Note: the PDK is modified. The flow below ran on ASAP7 with modified .lib files, in which the cells' delays, pin capacitances and power were randomly rescaled. The results are therefore not those of the original ASAP7. The other PDK files (.lef, .gds, wire RC) are unchanged.

--- config.mk ---
export PLATFORM = asap7
export DESIGN_NAME = irrigation_sequencer
export DESIGN_NICKNAME = d
export VERILOG_FILES = /design/src/rtl/irrigation_pkg.sv /design/src/rtl/irrigation_timer.sv /design/src/rtl/irrigation_sequencer.sv
export SDC_FILE = /design/constraint.sdc
export NUM_CORES = 1
export LEC_CHECK = 0
export ABC_CLOCK_PERIOD_IN_PS = 290
export BUFFER_PORTS_ARGS = -buffer_cell BUFx2_ASAP7_75t_R
export CAP_MARGIN = 20
export CORE_UTILIZATION = 47
export CORNER = TC
export DETAILED_ROUTE_END_ITERATION = 16
export GPL_ROUTABILITY_DRIVEN = 0
export PLACE_DENSITY = 0.71
export SLEW_MARGIN = 15
export SYNTH_ARGS = -nofsm -noshare
export SYNTH_HDL_FRONTEND = slang
export SYNTH_SLANG_ARGS = --single-unit
export TC_NLDM_LIB_FILES = /design/modified/asap7sc7p5t_AO_RVT_TT_nldm_211120.lib /design/modified/asap7sc7p5t_INVBUF_RVT_TT_nldm_220122.lib /design/modified/asap7sc7p5t_OA_RVT_TT_nldm_211120.lib /design/modified/asap7sc7p5t_SIMPLE_RVT_TT_nldm_211120.lib /design/modified/asap7sc7p5t_SEQ_RVT_TT_nldm_220123.lib
--- constraint.sdc ---
# times in ps, capacitances in fF
create_clock -name clk -period 290 [get_ports clk]
set_input_delay 29 -clock clk [delete_from_list [all_inputs] [get_ports clk]]
set_output_delay 29 -clock clk [all_outputs]
set_load 3 [all_outputs]
--- src/rtl/irrigation_pkg.sv ---
// Shared definitions for the irrigation sequencer.
// Holds the state encodings (which also appear on state_dbg), the default
// timing constants and the mode encodings used on valve selection.
package irrigation_pkg;

    localparam int unsigned DEF_SETTLE_CYCLES  = 4;
    localparam int unsigned DEF_MAX_IRR_CYCLES = 1000;
    localparam int unsigned DEF_CLOSE_DELAY    = 2;
    localparam int unsigned DEF_CNT_W          = 16;

    localparam logic [2:0] ST_INIT  = 3'd0;
    localparam logic [2:0] ST_IDLE  = 3'd1;
    localparam logic [2:0] ST_OPEN  = 3'd2;
    localparam logic [2:0] ST_RUN   = 3'd3;
    localparam logic [2:0] ST_CLOSE = 3'd4;
    localparam logic [2:0] ST_FAULT = 3'd5;

    localparam logic MODE_DRIP = 1'b0;
    localparam logic MODE_SPRK = 1'b1;

    typedef enum logic [2:0] {
        S_INIT  = ST_INIT,
        S_IDLE  = ST_IDLE,
        S_OPEN  = ST_OPEN,
        S_RUN   = ST_RUN,
        S_CLOSE = ST_CLOSE,
        S_FAULT = ST_FAULT
    } state_t;

endpackage

--- src/rtl/irrigation_timer.sv ---
// Loadable saturating down-counter shared by the OPEN, RUN and CLOSE phases.
// Ports:
//   clk, reset  - rising-edge clock, asynchronous active-high reset (count -> 0)
//   load        - load load_val this cycle (wins over en)
//   load_val    - value to load
//   en          - decrement by one; holds at zero, never wraps
//   zero        - count is zero (decoded from the count register)
module irrigation_timer
    import irrigation_pkg::*;
#(
    parameter int unsigned CNT_W = DEF_CNT_W
) (
    input  logic             clk,
    input  logic             reset,
    input  logic             load,
    input  logic [CNT_W-1:0] load_val,
    input  logic             en,
    output logic             zero
);

    logic [CNT_W-1:0] count;

    // Load has priority; decrement saturates at zero.
    always_ff @(posedge clk or posedge reset) begin
        if (reset) begin
            count <= '0;
        end else if (load) begin
            count <= load_val;
        end else if (en && (count != '0)) begin
            count <= count - CNT_W'(1);
        end
    end

    assign zero = (count == '0);

endmodule

--- src/rtl/irrigation_sequencer.sv ---
// Irrigation control FSM: holds actuators safe while init is high, then
// sequences valve and pump from soil-moisture and tank-level sensors with
// settle, run-timeout and close delays plus fault handling.
// Optional feature macro: IRR_SENSOR_FILTER_EN - when defined, the four
// sensor inputs pass through a 2-FF synchroniser and a 3-sample stability
// filter (5 cycles added latency); otherwise they must already be synchronous.
// Ports:
//   clk, reset                 - rising-edge clock, async active-high reset
//   init                       - power-on init level; forces/holds INIT
//   soil_dry, soil_wet         - moisture below low / above high threshold
//   tank_low, tank_empty       - tank below reserve / tank empty
//   mode_sel                   - 0 drip, 1 sprinkler; latched on IDLE->OPEN
//   fault_ack                  - operator acknowledge
//   valve_drip, valve_sprk     - valve drivers
//   pump_on, alarm             - pump enable, FAULT indicator
//   timeout_flag               - sticky run-timeout indication
//   low_water                  - IDLE with soil dry but tank low
//   state_dbg                  - current state encoding
module irrigation_sequencer
    import irrigation_pkg::*;
#(
    parameter int unsigned SETTLE_CYCLES  = DEF_SETTLE_CYCLES,
    parameter int unsigned MAX_IRR_CYCLES = DEF_MAX_IRR_CYCLES,
    parameter int unsigned CLOSE_DELAY    = DEF_CLOSE_DELAY,
    parameter int unsigned CNT_W          = DEF_CNT_W
) (
    input  logic       clk,
    input  logic       reset,
    input  logic       init,
    input  logic       soil_dry,
    input  logic       soil_wet,
    input  logic       tank_low,
    input  logic       tank_empty,
    input  logic       mode_sel,
    input  logic       fault_ack,
    output logic       valve_drip,
    output logic       valve_sprk,
    output logic       pump_on,
    output logic       alarm,
    output logic       timeout_flag,
    output logic       low_water,
    output logic [2:0] state_dbg
);

    logic soil_dry_s;
    logic soil_wet_s;
    logic tank_low_s;
    logic tank_empty_s;

`ifdef IRR_SENSOR_FILTER_EN
    logic [3:0] raw;
    logic [3:0] filt;

    assign raw = {tank_empty, tank_low, soil_wet, soil_dry};

    // Per-sensor synchroniser followed by a filter that only accepts a new
    // level once the synchronised value has been identical for 3 samples.
    for (genvar i = 0; i < 4; i++) begin : g_filt
        logic [1:0] sync;
        logic [1:0] hist;
        logic       val;

        always_ff @(posedge clk or posedge reset) begin
            if (reset) begin
                sync <= '0;
                hist <= '0;
                val  <= 1'b0;
            end else begin
                sync <= {sync[0], raw[i]};
                hist <= {hist[0], sync[1]};
                if ((sync[1] == hist[0]) && (hist[0] == hist[1])) begin
                    val <= sync[1];
                end
            end
        end

        assign filt[i] = val;
    end

    assign {tank_empty_s, tank_low_s, soil_wet_s, soil_dry_s} = filt;
`else
    assign soil_dry_s   = soil_dry;
    assign soil_wet_s   = soil_wet;
    assign tank_low_s   = tank_low;
    assign tank_empty_s = tank_empty;
`endif

    state_t           state;
    state_t           nxt;
    logic             mode_r;
    logic             mode_nxt;
    logic             tflag_nxt;
    logic             low_nxt;
    logic             act_nxt;
    logic             fault_c;
    logic             cnt_load;
    logic [CNT_W-1:0] cnt_load_val;
    logic             cnt_en;
    logic             cnt_zero;

    irrigation_timer #(
        .CNT_W (CNT_W)
    ) u_timer (
        .clk      (clk),
        .reset    (reset),
        .load     (cnt_load),
        .load_val (cnt_load_val),
        .en       (cnt_en),
        .zero     (cnt_zero)
    );

    assign fault_c = tank_empty_s || (soil_dry_s && soil_wet_s);

    // Next state, counter control and next values of latched mode/timeout.
    // Priority: init > fault > soil_wet > counter expiry > the rest.
    always_comb begin
        nxt          = state;
        mode_nxt     = mode_r;
        tflag_nxt    = timeout_flag;
        cnt_load     = 1'b0;
        cnt_load_val = '0;
        cnt_en       = 1'b0;

        if (init) begin
            nxt       = S_INIT;
            tflag_nxt = 1'b0;
        end else if (fault_c) begin
            nxt = S_FAULT;
        end else begin
            case (state)
                S_INIT: begin
                    nxt = S_IDLE;
                end
                S_IDLE: begin
                    if (soil_dry_s && !tank_low_s) begin
                        nxt          = S_OPEN;
                        mode_nxt     = mode_sel;
                        tflag_nxt    = 1'b0;
                        cnt_load     = 1'b1;
                        cnt_load_val = CNT_W'(SETTLE_CYCLES - 1);
                    end
                end
                S_OPEN: begin
                    if (cnt_zero) begin
                        nxt          = S_RUN;
                        cnt_load     = 1'b1;
                        cnt_load_val = CNT_W'(MAX_IRR_CYCLES - 1);
                    end else begin
                        cnt_en = 1'b1;
                    end
                end
                S_RUN: begin
                    if (soil_wet_s || cnt_zero) begin
                        nxt          = S_CLOSE;
                        cnt_load     = 1'b1;
                        cnt_load_val = CNT_W'(CLOSE_DELAY - 1);
                        // Ending on expiry rather than moisture is a timeout.
                        if (!soil_wet_s) begin
                            tflag_nxt = 1'b1;
                        end
                    end else begin
                        cnt_en = 1'b1;
                    end
                end
                S_CLOSE: begin
                    if (cnt_zero) begin
                        nxt = S_IDLE;
                    end else begin
                        cnt_en = 1'b1;
                    end
                end
                S_FAULT: begin
                    if (fault_ack) begin
                        nxt = S_IDLE;
                    end
                end
                default: begin
                    nxt = S_INIT;
                end
            endcase
        end

        act_nxt = (nxt == S_OPEN) || (nxt == S_RUN) || (nxt == S_CLOSE);
        low_nxt = (nxt == S_IDLE) && soil_dry_s && tank_low_s;
    end

    // State and outputs registered together, outputs decoded from next state.
    always_ff @(posedge clk or posedge reset) begin
        if (reset) begin
            state        <= S_INIT;
            mode_r       <= MODE_DRIP;
            valve_drip   <= 1'b0;
            valve_sprk   <= 1'b0;
            pump_on      <= 1'b0;
            alarm        <= 1'b0;
            timeout_flag <= 1'b0;
            low_water    <= 1'b0;
            state_dbg    <= ST_INIT;
        end else begin
            state        <= nxt;
            mode_r       <= mode_nxt;
            valve_drip   <= act_nxt && (mode_nxt == MODE_DRIP);
            valve_sprk   <= act_nxt && (mode_nxt == MODE_SPRK);
            pump_on      <= (nxt == S_RUN);
            alarm        <= (nxt == S_FAULT);
            timeout_flag <= tflag_nxt;
            low_water    <= low_nxt;
            state_dbg    <= nxt;
        end
    end

endmodule

--- asap7_excerpts/config.mk ---
# From asap7/config.mk (excerpt)
# A value set with ?= is a default, which the design's own settings replace.
export DONT_USE_CELLS          = *x1p*_ASAP7* *xp*_ASAP7*
export DONT_USE_CELLS          += SDF* ICG*
export PLACE_DENSITY ?= 0.60
export MIN_ROUTING_LAYER       ?= M2
export MIN_CLK_ROUTING_LAYER   ?= M4
export MAX_ROUTING_LAYER       ?= M7
--- asap7_excerpts/tech.lef ---
# From asap7/lef/asap7_tech_1x_201209.lef (excerpt)
LAYER M2
  TYPE ROUTING ;
  DIRECTION HORIZONTAL ;
  WIDTH 0.018 ;
  PITCH 0.045 0.036 ;
END M2
LAYER M3
  TYPE ROUTING ;
  DIRECTION VERTICAL ;
  PITCH 0.036 ;
  WIDTH 0.018 ;
END M3
LAYER M4
  TYPE ROUTING ;
  DIRECTION HORIZONTAL ;
  PITCH 0.048 ;
  WIDTH 0.024 ;
END M4
LAYER M5
  TYPE ROUTING ;
  DIRECTION VERTICAL ;
  PITCH 0.048 ;
  WIDTH 0.024 ;
END M5
LAYER M6
  TYPE ROUTING ;
  DIRECTION HORIZONTAL ;
  PITCH 0.064 ;
  WIDTH 0.032 ;
END M6
LAYER M7
  TYPE ROUTING ;
  DIRECTION VERTICAL ;
  PITCH 0.064 ;
  WIDTH 0.032 ;
  TYPE ROUTING ;
  DIRECTION VERTICAL ;
END M7
# From asap7/lef/asap7sc7p5t_28_R_1x_220121a.lef (excerpt)
SITE asap7sc7p5t
  CLASS CORE ;
  SIZE 0.054 BY 0.270 ;
END asap7sc7p5t
--- asap7_excerpts/setRC.tcl ---
# From asap7/setRC.tcl (excerpt)
# kohm/um and fF/um, for estimates until the routed wires are extracted.
set_layer_rc -layer M2 -resistance 4.62311E-02 -capacitance 1.84542E-01
set_layer_rc -layer M3 -resistance 3.63251E-02 -capacitance 1.53955E-01
set_layer_rc -layer M4 -resistance 2.03083E-02 -capacitance 1.89434E-01
set_layer_rc -layer M5 -resistance 1.93005E-02 -capacitance 1.71593E-01
set_layer_rc -layer M6 -resistance 1.18619E-02 -capacitance 1.76146E-01
set_layer_rc -layer M7 -resistance 1.25311E-02 -capacitance 1.47030E-01
set_wire_rc -signal -resistance 3.23151E-02 -capacitance 1.73323E-01
set_wire_rc -clock -resistance 5.13971E-02 -capacitance 1.44549E-01
--- asap7_excerpts/modified/cells.lib ---
/* modified .lib (not the original values) */
/* Excerpt of the modified library that the flow read. Cells: for some kinds of gate, the type with
   the most total area after synthesis (run 1). Some cells of the worst setup path after synthesis
   (run 1) are included. Some of that path's arcs have their delay table, with only the index points
   near the path's slews and loads. Of an arc's conditions, only those that set its delay on the
   path are kept. Further tables are examples, with their first few index points only. All files
   have the units and conditions of the first. Other cells, attributes and tables are omitted. */
/* /design/modified/asap7sc7p5t_AO_RVT_TT_nldm_211120.lib (modified) */
library (asap7sc7p5t_AO_RVT_TT_nldm_211120) {
  delay_model : table_lookup;
  capacitive_load_unit (1,ff);
  leakage_power_unit : "1pW";
  time_unit : "1ps";
  voltage_unit : "1V";
  nom_voltage : 0.7;
  lu_table_template (delay_template_7x7_x1) {
    variable_1 : input_net_transition;
    variable_2 : total_output_net_capacitance;
  }
  cell (AO21x1_ASAP7_75t_R) {
    area : 0.08748;
    leakage_power () {
      value : 53.3865;
    }
    pin (Y) {
      direction : output;
      function : "(A1 * A2) + (B)";
      max_capacitance : 46.08;
    }
    pin (A1) {
      direction : input;
      capacitance : 0.617188;
    }
    pin (A2) {
      direction : input;
      capacitance : 0.632722;
    }
    pin (B) {
      direction : input;
      capacitance : 0.633518;
    }
  }
  cell (AO221x2_ASAP7_75t_R) {
    area : 0.16038;
    pin (Y) {
      direction : output;
      function : "(A1 * A2) + (B1 * B2) + (C)";
      max_capacitance : 92.16;
      timing () {
        related_pin : "B2";
        timing_sense : positive_unate;
        timing_type : combinational;
        when : "(A1 * !A2 * B1 * !C)";
        cell_rise (delay_template_7x7_x1) {
          index_1 ("10, 20, 40");
          index_2 ("1.44, 2.88");
          values ( \
            "18.374, 21.0534", \
            "19.7424, 22.4107", \
            "22.567, 25.2377" \
          );
        }
      }
    }
    pin (A1) {
      direction : input;
      capacitance : 0.523199;
    }
    pin (A2) {
      direction : input;
      capacitance : 0.485219;
    }
    pin (B1) {
      direction : input;
      capacitance : 0.57449;
    }
    pin (B2) {
      direction : input;
      capacitance : 0.538035;
    }
    pin (C) {
      direction : input;
      capacitance : 0.534224;
    }
  }
}
/* /design/modified/asap7sc7p5t_INVBUF_RVT_TT_nldm_220122.lib (modified) */
library (asap7sc7p5t_INVBUF_RVT_TT_nldm_211120) {
  lu_table_template (delay_template_7x7_x1) {
    variable_1 : input_net_transition;
    variable_2 : total_output_net_capacitance;
  }
  power_lut_template (power_template_7x7_x1) {
    variable_1 : input_transition_time;
    variable_2 : total_output_net_capacitance;
  }
  cell (BUFx2_ASAP7_75t_R) {
    area : 0.0729;
    leakage_power () {
      value : 77.7628;
    }
    pin (Y) {
      direction : output;
      function : "A";
      max_capacitance : 92.16;
      timing () {
        related_pin : "A";
        timing_sense : positive_unate;
        timing_type : combinational;
        cell_rise (delay_template_7x7_x1) {
          index_1 ("5, 10, 20");
          index_2 ("1.44, 2.88, 5.76");
          values ( \
            "8.74094, 10.4523, 13.5362", \
            "9.65848, 11.3339, 14.4743", \
            "11.3259, 13.0127, 16.0829" \
          );
        }
      }
    }
    pin (A) {
      direction : input;
      capacitance : 0.577021;
    }
  }
  cell (INVx1_ASAP7_75t_R) {
    area : 0.04374;
    leakage_power () {
      value : 36.8343;
    }
    pin (Y) {
      direction : output;
      function : "!A";
      max_capacitance : 46.08;
      timing () {
        related_pin : "A";
        timing_sense : negative_unate;
        timing_type : combinational;
        cell_rise (delay_template_7x7_x1) {
          index_1 ("5, 10");
          index_2 ("0.72, 1.44, 2.88");
          values ( \
            "4.62779, 6.59364, 10.4356", \
            "5.82857, 7.78265, 11.5996" \
          );
        }
      }
      internal_power () {
        related_pin : "A";
        rise_power (power_template_7x7_x1) {
          index_1 ("5, 10");
          index_2 ("0.72, 1.44, 2.88");
          values ( \
            "0.0729456, 0.0748542, 0.0761436", \
            "0.0697422, 0.0715428, 0.0720942" \
          );
        }
      }
    }
    pin (A) {
      direction : input;
      capacitance : 0.582732;
    }
  }
}
/* /design/modified/asap7sc7p5t_OA_RVT_TT_nldm_211120.lib (modified) */
library (asap7sc7p5t_OA_RVT_TT_nldm_211120) {
  lu_table_template (delay_template_7x7_x1) {
    variable_1 : input_net_transition;
    variable_2 : total_output_net_capacitance;
  }
  cell (OA21x2_ASAP7_75t_R) {
    area : 0.10206;
    leakage_power () {
      value : 142.258;
    }
    pin (Y) {
      direction : output;
      function : "(A1 * B) + (A2 * B)";
      max_capacitance : 92.16;
      timing () {
        related_pin : "A1";
        timing_sense : positive_unate;
        timing_type : combinational;
        cell_rise (delay_template_7x7_x1) {
          index_1 ("5, 10");
          index_2 ("1.44, 2.88, 5.76");
          values ( \
            "12.4106, 14.5805, 18.3467", \
            "13.3054, 15.4739, 19.2354" \
          );
        }
      }
    }
    pin (A1) {
      direction : input;
      capacitance : 0.515856;
    }
    pin (A2) {
      direction : input;
      capacitance : 0.543949;
    }
    pin (B) {
      direction : input;
      capacitance : 0.532568;
    }
  }
}
/* /design/modified/asap7sc7p5t_SIMPLE_RVT_TT_nldm_211120.lib (modified) */
library (asap7sc7p5t_SIMPLE_RVT_TT_nldm_211120) {
  lu_table_template (delay_template_7x7_x1) {
    variable_1 : input_net_transition;
    variable_2 : total_output_net_capacitance;
  }
  power_lut_template (power_template_7x7_x1) {
    variable_1 : input_transition_time;
    variable_2 : total_output_net_capacitance;
  }
  cell (AND2x2_ASAP7_75t_R) {
    area : 0.08748;
    leakage_power () {
      value : 91.3695;
    }
    pin (Y) {
      direction : output;
      function : "(A * B)";
      max_capacitance : 92.16;
      internal_power () {
        related_pin : "B";
        rise_power (power_template_7x7_x1) {
          index_1 ("5, 10");
          index_2 ("1.44, 2.88");
          values ( \
            "0.122568, 0.128117", \
            "0.120201, 0.125688" \
          );
        }
      }
    }
    pin (A) {
      direction : input;
      capacitance : 0.579991;
    }
    pin (B) {
      direction : input;
      capacitance : 0.631586;
    }
  }
  cell (AND2x4_ASAP7_75t_R) {
    area : 0.1458;
    pin (Y) {
      direction : output;
      function : "(A * B)";
      max_capacitance : 184.32;
      timing () {
        related_pin : "B";
        timing_sense : positive_unate;
        timing_type : combinational;
        cell_rise (delay_template_7x7_x1) {
          index_1 ("5, 10, 20, 40");
          index_2 ("2.88, 5.76");
          values ( \
            "16.9948, 20.2641", \
            "18.3628, 21.6208", \
            "21.2732, 24.5229", \
            "25.7281, 29.0591" \
          );
        }
      }
    }
    pin (A) {
      direction : input;
      capacitance : 1.22738;
    }
    pin (B) {
      direction : input;
      capacitance : 1.1837;
    }
  }
  cell (AND4x1_ASAP7_75t_R) {
    area : 0.10206;
    pin (Y) {
      direction : output;
      function : "(A * B * C * D)";
      max_capacitance : 46.08;
      timing () {
        related_pin : "B";
        timing_sense : positive_unate;
        timing_type : combinational;
        cell_rise (delay_template_7x7_x1) {
          index_1 ("20, 40");
          index_2 ("1.44, 2.88");
          values ( \
            "32.2057, 38.5501", \
            "36.2446, 42.4854" \
          );
        }
      }
    }
    pin (A) {
      direction : input;
      capacitance : 0.713544;
    }
    pin (B) {
      direction : input;
      capacitance : 0.663025;
    }
    pin (C) {
      direction : input;
      capacitance : 0.659165;
    }
    pin (D) {
      direction : input;
      capacitance : 0.681335;
    }
  }
  cell (AND5x2_ASAP7_75t_R) {
    area : 0.2916;
    pin (Y) {
      direction : output;
      function : "(A * B * C * D * E)";
      max_capacitance : 368.64;
      timing () {
        related_pin : "D";
        timing_sense : positive_unate;
        timing_type : combinational;
        cell_rise (delay_template_7x7_x1) {
          index_1 ("5, 10");
          index_2 ("5.76, 11.52");
          values ( \
            "44.8376, 56.7435", \
            "46.052, 57.9961" \
          );
        }
      }
      timing () {
        related_pin : "E";
        timing_sense : positive_unate;
        timing_type : combinational;
        cell_rise (delay_template_7x7_x1) {
          index_1 ("20, 40, 80");
          index_2 ("5.76, 11.52");
          values ( \
            "47.965, 59.9093", \
            "50.7168, 62.6539", \
            "54.7313, 66.7937" \
          );
        }
      }
    }
    pin (A) {
      direction : input;
      capacitance : 1.1969;
    }
    pin (B) {
      direction : input;
      capacitance : 1.13877;
    }
    pin (C) {
      direction : input;
      capacitance : 1.17338;
    }
    pin (D) {
      direction : input;
      capacitance : 1.13714;
    }
    pin (E) {
      direction : input;
      capacitance : 1.12192;
    }
  }
  cell (NAND2x1_ASAP7_75t_R) {
    area : 0.08748;
    leakage_power () {
      value : 38.3189;
    }
    pin (Y) {
      direction : output;
      function : "(!A) + (!B)";
      max_capacitance : 46.08;
      timing () {
        related_pin : "A";
        timing_sense : negative_unate;
        timing_type : combinational;
        cell_rise (delay_template_7x7_x1) {
          index_1 ("5, 10");
          index_2 ("0.72, 1.44, 2.88");
          values ( \
            "6.53757, 8.40502, 12.0474", \
            "7.61827, 9.54702, 13.1772" \
          );
        }
      }
    }
    pin (A) {
      direction : input;
      capacitance : 1.21793;
    }
    pin (B) {
      direction : input;
      capacitance : 1.21811;
    }
  }
  cell (NOR2x1_ASAP7_75t_R) {
    area : 0.08748;
    leakage_power () {
      value : 42.6727;
    }
    pin (Y) {
      direction : output;
      function : "(!A * !B)";
      max_capacitance : 46.08;
      timing () {
        related_pin : "A";
        timing_sense : negative_unate;
        timing_type : combinational;
        cell_rise (delay_template_7x7_x1) {
          index_1 ("5, 10");
          index_2 ("0.72, 1.44, 2.88");
          values ( \
            "7.21701, 9.39869, 13.6966", \
            "8.38622, 10.5851, 14.9054" \
          );
        }
      }
    }
    pin (A) {
      direction : input;
      capacitance : 1.22166;
    }
    pin (B) {
      direction : input;
      capacitance : 1.24096;
    }
  }
  cell (OR3x1_ASAP7_75t_R) {
    area : 0.08748;
    leakage_power () {
      value : 56.3083;
    }
    pin (Y) {
      direction : output;
      function : "(A) + (B) + (C)";
      max_capacitance : 46.08;
      timing () {
        related_pin : "A";
        timing_sense : positive_unate;
        timing_type : combinational;
        cell_rise (delay_template_7x7_x1) {
          index_1 ("5, 10, 20");
          index_2 ("0.72, 1.44");
          values ( \
            "8.51501, 10.4736", \
            "9.58746, 11.5423", \
            "11.4275, 13.3871" \
          );
        }
      }
    }
    pin (A) {
      direction : input;
      capacitance : 0.804452;
    }
    pin (B) {
      direction : input;
      capacitance : 0.752164;
    }
    pin (C) {
      direction : input;
      capacitance : 0.752553;
    }
  }
  cell (TIEHIx1_ASAP7_75t_R) {
    area : 0.04374;
    leakage_power () {
      value : 0.552405;
    }
    pin (H) {
      direction : output;
      function : "1";
    }
  }
  cell (XNOR2x2_ASAP7_75t_R) {
    area : 0.16038;
    leakage_power () {
      value : 92.2494;
    }
    pin (Y) {
      direction : output;
      function : "(A * B) + (!A * !B)";
      max_capacitance : 92.16;
      timing () {
        related_pin : "A";
        timing_sense : positive_unate;
        timing_type : combinational;
        when : "B";
        cell_rise (delay_template_7x7_x1) {
          index_1 ("5, 10");
          index_2 ("1.44, 2.88");
          values ( \
            "15.4174, 18.0193", \
            "16.2303, 18.8319" \
          );
        }
      }
    }
    pin (A) {
      direction : input;
      capacitance : 1.21582;
    }
    pin (B) {
      direction : input;
      capacitance : 1.17544;
    }
  }
}
/* /design/modified/asap7sc7p5t_SEQ_RVT_TT_nldm_220123.lib (modified) */
library (asap7sc7p5t_SEQ_RVT_TT_nldm_220123) {
  lu_table_template (delay_template_7x7) {
    variable_1 : input_net_transition;
    variable_2 : total_output_net_capacitance;
  }
  power_lut_template (passive_power_template_7x1) {
    variable_1 : input_transition_time;
  }
  cell (DFFASRHQNx1_ASAP7_75t_R) {
    area : 0.37908;
    leakage_power () {
      value : 132.735;
    }
    pin (QN) {
      direction : output;
      function : "IQN";
      max_capacitance : 46.08;
      timing () {
        related_pin : "CLK";
        timing_sense : non_unate;
        timing_type : rising_edge;
        cell_rise (delay_template_7x7) {
          index_1 ("5, 10, 20");
          index_2 ("2.88, 5.76");
          values ( \
            "40.301, 49.0474", \
            "41.3728, 50.1198", \
            "43.4582, 52.2021" \
          );
        }
      }
    }
    pin (CLK) {
      direction : input;
      capacitance : 0.583253;
      internal_power () {
        when : "(!D * !RESETN * !SETN * !QN)";
        rise_power (passive_power_template_7x1) {
          index_1 ("5, 10");
          values ( \
            "0.208271, 0.206004" \
          );
        }
      }
    }
    pin (D) {
      direction : input;
      capacitance : 0.707716;
    }
    pin (RESETN) {
      direction : input;
      capacitance : 0.932135;
    }
    pin (SETN) {
      direction : input;
      capacitance : 1.36011;
    }
    ff (IQN,IQNN) {
      clear : "!SETN";
      clocked_on : "CLK";
      next_state : "!D";
      preset : "!RESETN";
    }
  }
}
# results with the modified .lib
# Use of the excerpt's cells after synthesis (run 1)
# synth_cell_usage
cell	n	area_um2
DFFASRHQNx1	26	9.856
AND2x2	13	1.137
INVx1	26	1.137
AO21x1	12	1.050
AND4x1	9	0.919
NAND2x1	10	0.875
XNOR2x2	5	0.802
OA21x2	7	0.714
OR3x1	8	0.700
AND5x2	2	0.583
BUFx2	7	0.510
NOR2x1	5	0.437
AND2x4	2	0.292
AO221x2	1	0.160
TIEHIx1	1	0.044
other types (13)	37	4.345
total	171	23.561

# Slew, load and delay along the worst setup path after synthesis (run 1)
# OpenSTA, ideal clock, no wires.
# synth_launch
path_kind	reg2reg
launch_clock_arrival_ps	0.0
# synth_path_arcs
cell	arc	edge_in_out	in_slew_ps	fanout	load_fF	arc_delay_ps
DFFASRHQNx1	CLK -> QN	rise -> rise	0.0	4	3.36	40.7
AND4x1	B -> Y	rise -> rise	26.8	2	1.70	34.7
AND5x2	E -> Y	rise -> rise	21.2	4	3.54	43.5
AND2x4	B -> Y	rise -> rise	23.4	5	3.13	22.3
AO221x2	B2 -> Y	rise -> rise	11.3	2	1.81	19.2
AND2x4	B -> Y	rise -> rise	10.6	3	2.42	18.0
AND5x2	D -> Y	rise -> rise	9.7	1	0.71	35.5
# synth_path_end
arrival_ps	214.1
t_required_ps	276.7
setup_slack_ps	62.7

# results with the modified .lib
==> impl_metrics.yaml, run 1 <==
logic_synthesis:
  syn_inst: 171
  yosys_warnings: 1
  ys_seq_area_frac: 0.418
  ys_ff_latch: 26
  yosys-top-cells-area: "DFFASRHQNx1 42%, AND2x2 4.8%, INVx1 4.8%, AO21x1 4.5%, AND4x1 3.9%"
  netlist_area_um2: 23.6
  syn_avg_cell_area_um2: 0.138
  yosysTopAreaCellShare: 0.418
  synth_area_leader_cell: "DFFASRHQNx1"
  synthFlopType: "DFFASRHQNx1"
  yosysUniqueCellTypes: 28
  synth-async-reset-ratio: 1.00
final_layout:
  fillers: 250
  diodes: 0
  layout_common_cells: "26 x INVx1, 26 x DFFASRHQNx1, 26 x TIEHIx1, 20 x BUFx2, 13 x AND2x2"
  num-nets-final: 219
  stdcell_count: 259
  utilization: 0.570
  area_delta_synth_final_pct: 14.7
  drive_gt1_frac: 0.297
cts:
  cts_buffer_depth: 2
  clk_pin_slew_ps: 27
  h-tree-depth: 1
  postCtsResizedCells: 0
  cts_buffers: 3
  postCtsHoldBufs: 0
  clkLatencyLatePin_ps: 27
  cts_tree: "built"
  postCtsSetupBuffers: 0
  cts.sinks: 26
  cts_root_buf: "BUFx2"
setup_path:
  worstSetupEndpointType: "flip-flop"
  worstPathMaxFanout: 14
  crit_type: "reg2reg"
  cp-start-kind: "flip-flop"
  cp_data_arrival_time_ps: 267
  required_ps: 306
  reg2reg_slack_ps: 39
die:
  die_h_um: 9.08
  row_count: 25
  core-area_um2: 47.4
  pin_count: 18
  dieArea_um2: 82.4
  start_util: 0.497
  die_x_um: 9.08
sta:
  slew_headroom: 0.407
  slew_violations: 0
  fin_crit_sh: 0.866
  setup_viol: 0
  tightest_slew_ps: 190
  rsz0062_at_grt: "false"
  setup_tns_ps: 0
  skew_ps: 3.42
  hold_slack_ps: 7.28
  layout_min_cycle_time_ps: 251
  max_freq_mhz: 3980
  hold_viol_final: 0
route:
  drt-pass1-iter-count: 4
  wl_per_cell_um: 1.66
  drtIter0Drc: 38
  vias_per_cell: 6.34
  drc: 0
  finalWirelength_um: 429
  ant_nets: 0
  vias: 1642
run:
  cap_violations: 0
place:
  portBuffers: 17
  placed_cells: 255
  hpwl_um: 321
grt:
  grt_pass1_wl_um: 687
  grt_max_degree: 27
  grt_pass1_vias: 1544
  track_usage: 0.0660
  grt-ovfl-total: 0
power_and_ir_drop:
  powerDensity_nw_per_um2: 9160
  p_leak_nw: 9.76
  ir_drop_mv: 2.15
  p_total_uw: 248
outcome:
  status: "finished clean"
hold_path:
  hp-class: "in2reg"
## path summary, 6_finish.rpt
path,start,to,cells past startpoint
worst max-delay path,u_timer.count[0]$_DFFE_PP0P_,low_water$_DFF_PP0_,6
worst min-delay path,init,timeout_flag$_DFFE_PP0P_,2
worst max register to register,u_timer.count[0]$_DFFE_PP0P_,low_water$_DFF_PP0_,6
worst min register to register,mode_r$_DFF_PP0_,mode_r$_DFF_PP0_,2
max in group asynchronous,reset,u_timer.count[13]$_DFFE_PP0P_,2
min in group asynchronous,reset,low_water$_DFF_PP0_,2
## cell type report
class                   count  area [um^2]  share of cell area
clock inverters             1       0.0583             0.00216
flip-flops and latches     26         9.86               0.365
repair buffers             17         1.24              0.0458
well taps                  50         1.46              0.0539
tie cells                  26         1.14              0.0421
inverters                  27         1.20              0.0442
multi-input cells         109         11.9               0.439
clock buffers               3        0.219             0.00809
## worst max-delay path, stage by stage, from the launching register on
cell         delay [ps]
DFFASRHQNx1          50
AND4x1               46
AND2x2               33
AND2x4               32
AO221x2              22
AND2x4               18
AND5x2               36
## metrics by stage
step                      setup WS [ps]  area (um^2)
after floorplan                    62.7         24.7
after global placement             47.2         26.8
after detailed placement           42.9         26.8
after CTS                          39.8         27.0
after global routing               32.7         27.0
final                              38.7         27.0
## kinds of logic (layout without fill, tap and decap cells)
family | Yosys count | after routing | synth area share
buffers and inverters | 35 | 48 | 0.0761
and+or+nand+nor | 64 | 64 | 0.277
AOI/OAI and AO/OA | 35 | 35 | 0.158
other | 1 | 26 | 0.00186
xor gates and xnor gates | 10 | 10 | 0.0681
DFF | 26 | 26 | 0.418
## Yosys cell counts (2+ instances only)
cell and instances:
DFFASRHQNx1 26, INVx1 26, AND2x2 13, AO21x1 12, NAND2x1 10, AND4x1 9
OR3x1 8, AOI21x1 7, BUFx2 7, OA21x2 7, NOR2x1 5, XNOR2x2 5
XOR2x2 5, AND3x1 4, OA211x2 4, OR4x1 4, OR5x1 4, OAI21x1 3
AND2x4 2, AND5x2 2
## where the power goes
| group | total, mW | leakage [nW] | internal, mW | switching (mW) |
|---|---|---|---|---|
| Sequential | 0.115 | 1.95 | 0.0872 | 0.0276 |
| Combinational | 0.0857 | 7.66 | 0.0346 | 0.0511 |
| Clock | 0.0471 | 0.153 | 0.0104 | 0.0367 |
| Total | 0.248 | 9.76 | 0.132 | 0.115 |
## routing by layer
layer / up-vias / share of wire / routed length [um] / global-route usage
M1: 628 / - / - / -
M2: 905 / 0.36 / 155 / 0.145
M5: 0 / 0.028 / 12 / 0.0146
M6: 0 / 0 / 0 / 0
M7: - / 0 / 0 / 0
M4: 18 / 0.084 / 36 / 0.0150
M3: 91 / 0.52 / 224 / 0.144
## flip-flops by register name, indices dropped and copies added, names as in the netlist
| signal | count |
|---|---|
| valve_drip | 1 |
| state | 3 |
| low_water | 1 |
| alarm | 1 |
| mode_r | 1 |
| valve_sprk | 1 |
| u_timer.count | 16 |
| timeout_flag | 1 |
| pump_on | 1 |
(Power assumes the default switching activity.)
==> run 2: changes to the inputs <==
- CORE_UTILIZATION: 47 -> 59
- PLACE_DENSITY: 0.71 -> 0.84
# results with the modified .lib
==> impl_metrics.yaml, run 2 (synthesized netlist as in run 1, its figures left out) <==
sta:
  hold_viol_final: 0
  setup_viol: 0
  layout_min_cycle_time_ps: 251
  max_freq_mhz: 3990
  setup_tns_ps: 0
  rsz0062_at_grt: "false"
  fin_crit_sh: 0.865
  slew_headroom: 0.449
  slew_violations: 0
  tightest_slew_ps: 176
  skew_ps: 3.30
  hold_slack_ps: 6.66
die:
  dieArea_um2: 69.2
  start_util: 0.606
  core-area_um2: 38.9
  die_x_um: 8.32
  row_count: 23
  die_h_um: 8.32
  pin_count: 18
grt:
  grt_pass1_vias: 1554
  track_usage: 0.0750
  grt-ovfl-total: 0
  grt_pass1_wl_um: 668
  grt_max_degree: 27
place:
  hpwl_um: 312
  portBuffers: 17
setup_path:
  crit_type: "reg2reg"
  crit_family: "simple AND/OR/NAND/NOR gates"
  required_ps: 305
  cp_slowest_stage_delay_ps: 49
  timing.rr.end: "low_water$_DFF_PP0_"
  r2r_cells: 6
  cpMostUsedCell: "AND2x4"
  worstPathCellList: "AND4x1, AND2x2, AND2x4, AO221x2, AND2x4, AND5x2"
  r2r-start: "u_timer.count[0]$_DFFE_PP0P_"
  critPathSlowestCell: "DFFASRHQNx1"
  cp_data_arrival_time_ps: 266
  crit_buf_inv: 0
  worstPathMaxFanout: 14
  cp-start-kind: "flip-flop"
  worstSetupEndpointType: "flip-flop"
  reg2reg_slack_ps: 39
run:
  cap_violations: 0
route:
  vias: 1664
  wl_per_cell_um: 1.60
  drc: 0
  ant_nets: 0
  drtIter0Drc: 78
  drt-pass1-iter-count: 2
  finalWirelength_um: 408
  vias_per_cell: 6.53
cts:
  cts_buffer_depth: 2
  cts.sinks: 26
  postCtsResizedCells: 0
  postCtsHoldBufs: 0
  cts_buffers: 3
  cts_root_buf: "BUFx2"
  h-tree-depth: 1
  cts_tree: "built"
  clk_pin_slew_ps: 26
  postCtsSetupBuffers: 0
  clkLatencyLatePin_ps: 27
hold_path:
  whs_path_depth: 2
  hp-class: "in2reg"
  hp-start: "init"
  min_to: "timeout_flag$_DFFE_PP0P_"
final_layout:
  drive_gt1_frac: 0.297
  regMostFlops: "u_timer.count"
  diodes: 0
  area_delta_synth_final_pct: 14.2
  largest_reg_flops: 16
  reg.largest.list: "u_timer.count (16), state (3)"
  num-nets-final: 219
  fillers: 201
  utilization: 0.692
  layout_common_cells: "26 x INVx1, 26 x DFFASRHQNx1, 26 x TIEHIx1, 20 x BUFx2, 13 x AND2x2"
power_and_ir_drop:
  ir_drop_mv: 2.62
  powerDensity_nw_per_um2: 9210
  p_leak_nw: 9.76
  p_total_uw: 248
outcome:
  status: "finished clean"
==> run 2: how the worst max path moves through the flow <==
stage	to	depth (start not counted)	slack [ps]	startpoint
2_1_floorplan	low_water$_DFF_PP0_	6	63	u_timer.count[9]$_DFFE_PP0P_
3_3_place_gp	low_water$_DFF_PP0_	6	47	u_timer.count[0]$_DFFE_PP0P_
3_5_place_dp	low_water$_DFF_PP0_	6	42	u_timer.count[9]$_DFFE_PP0P_
4_1_cts	low_water$_DFF_PP0_	6	40	u_timer.count[9]$_DFFE_PP0P_
5_1_grt	low_water$_DFF_PP0_	6	33	u_timer.count[0]$_DFFE_PP0P_
6_report	low_water$_DFF_PP0_	6	39	u_timer.count[0]$_DFFE_PP0P_
==> run 2: final cells by class <==
type / instances / area, um^2 / share of cell area
Tie cell: 26 / 1.14 / 0.0423
Clock inverter: 1 / 0.0583 / 0.00217
Tap cell: 46 / 1.34 / 0.0498
Clock buffer: 3 / 0.219 / 0.00813
Multi-Input combinational cell: 109 / 11.9 / 0.441
Timing Repair Buffer: 17 / 1.24 / 0.0460
Sequential cell: 26 / 9.86 / 0.366
Inverter: 27 / 1.20 / 0.0444
==> run 2: where the power goes <==
group / total (mW) / switching [mW] / internal (mW)
combinational: 0.0858 / 0.0512 / 0.0346
sequential: 0.115 / 0.0280 / 0.0872
clock: 0.0469 / 0.0364 / 0.0104
==> run 2: per-layer routing <==
layer,vias to the layer above,wire length (um),GRT usage,share of wire
M7,-,0,0,0
M6,0,0,0,0
M5,0,11,0.0167,0.027
M4,15,42,0.0189,0.10
M3,117,222,0.167,0.54
M2,904,132,0.161,0.32
M1,628,-,-,-
==> run 2: metrics by stage <==
stage | setup WS (ps) | cell area (um^2) | std cells
4_1_cts | 39.9 | 26.9 | 255
5_1_grt | 32.5 | 26.9 | 255
6_report | 39.2 | 26.9 | 255
2_1_floorplan | 62.7 | 24.7 | 196
3_3_place_gp | 47.5 | 26.6 | 251
3_5_place_dp | 42.2 | 26.6 | 251
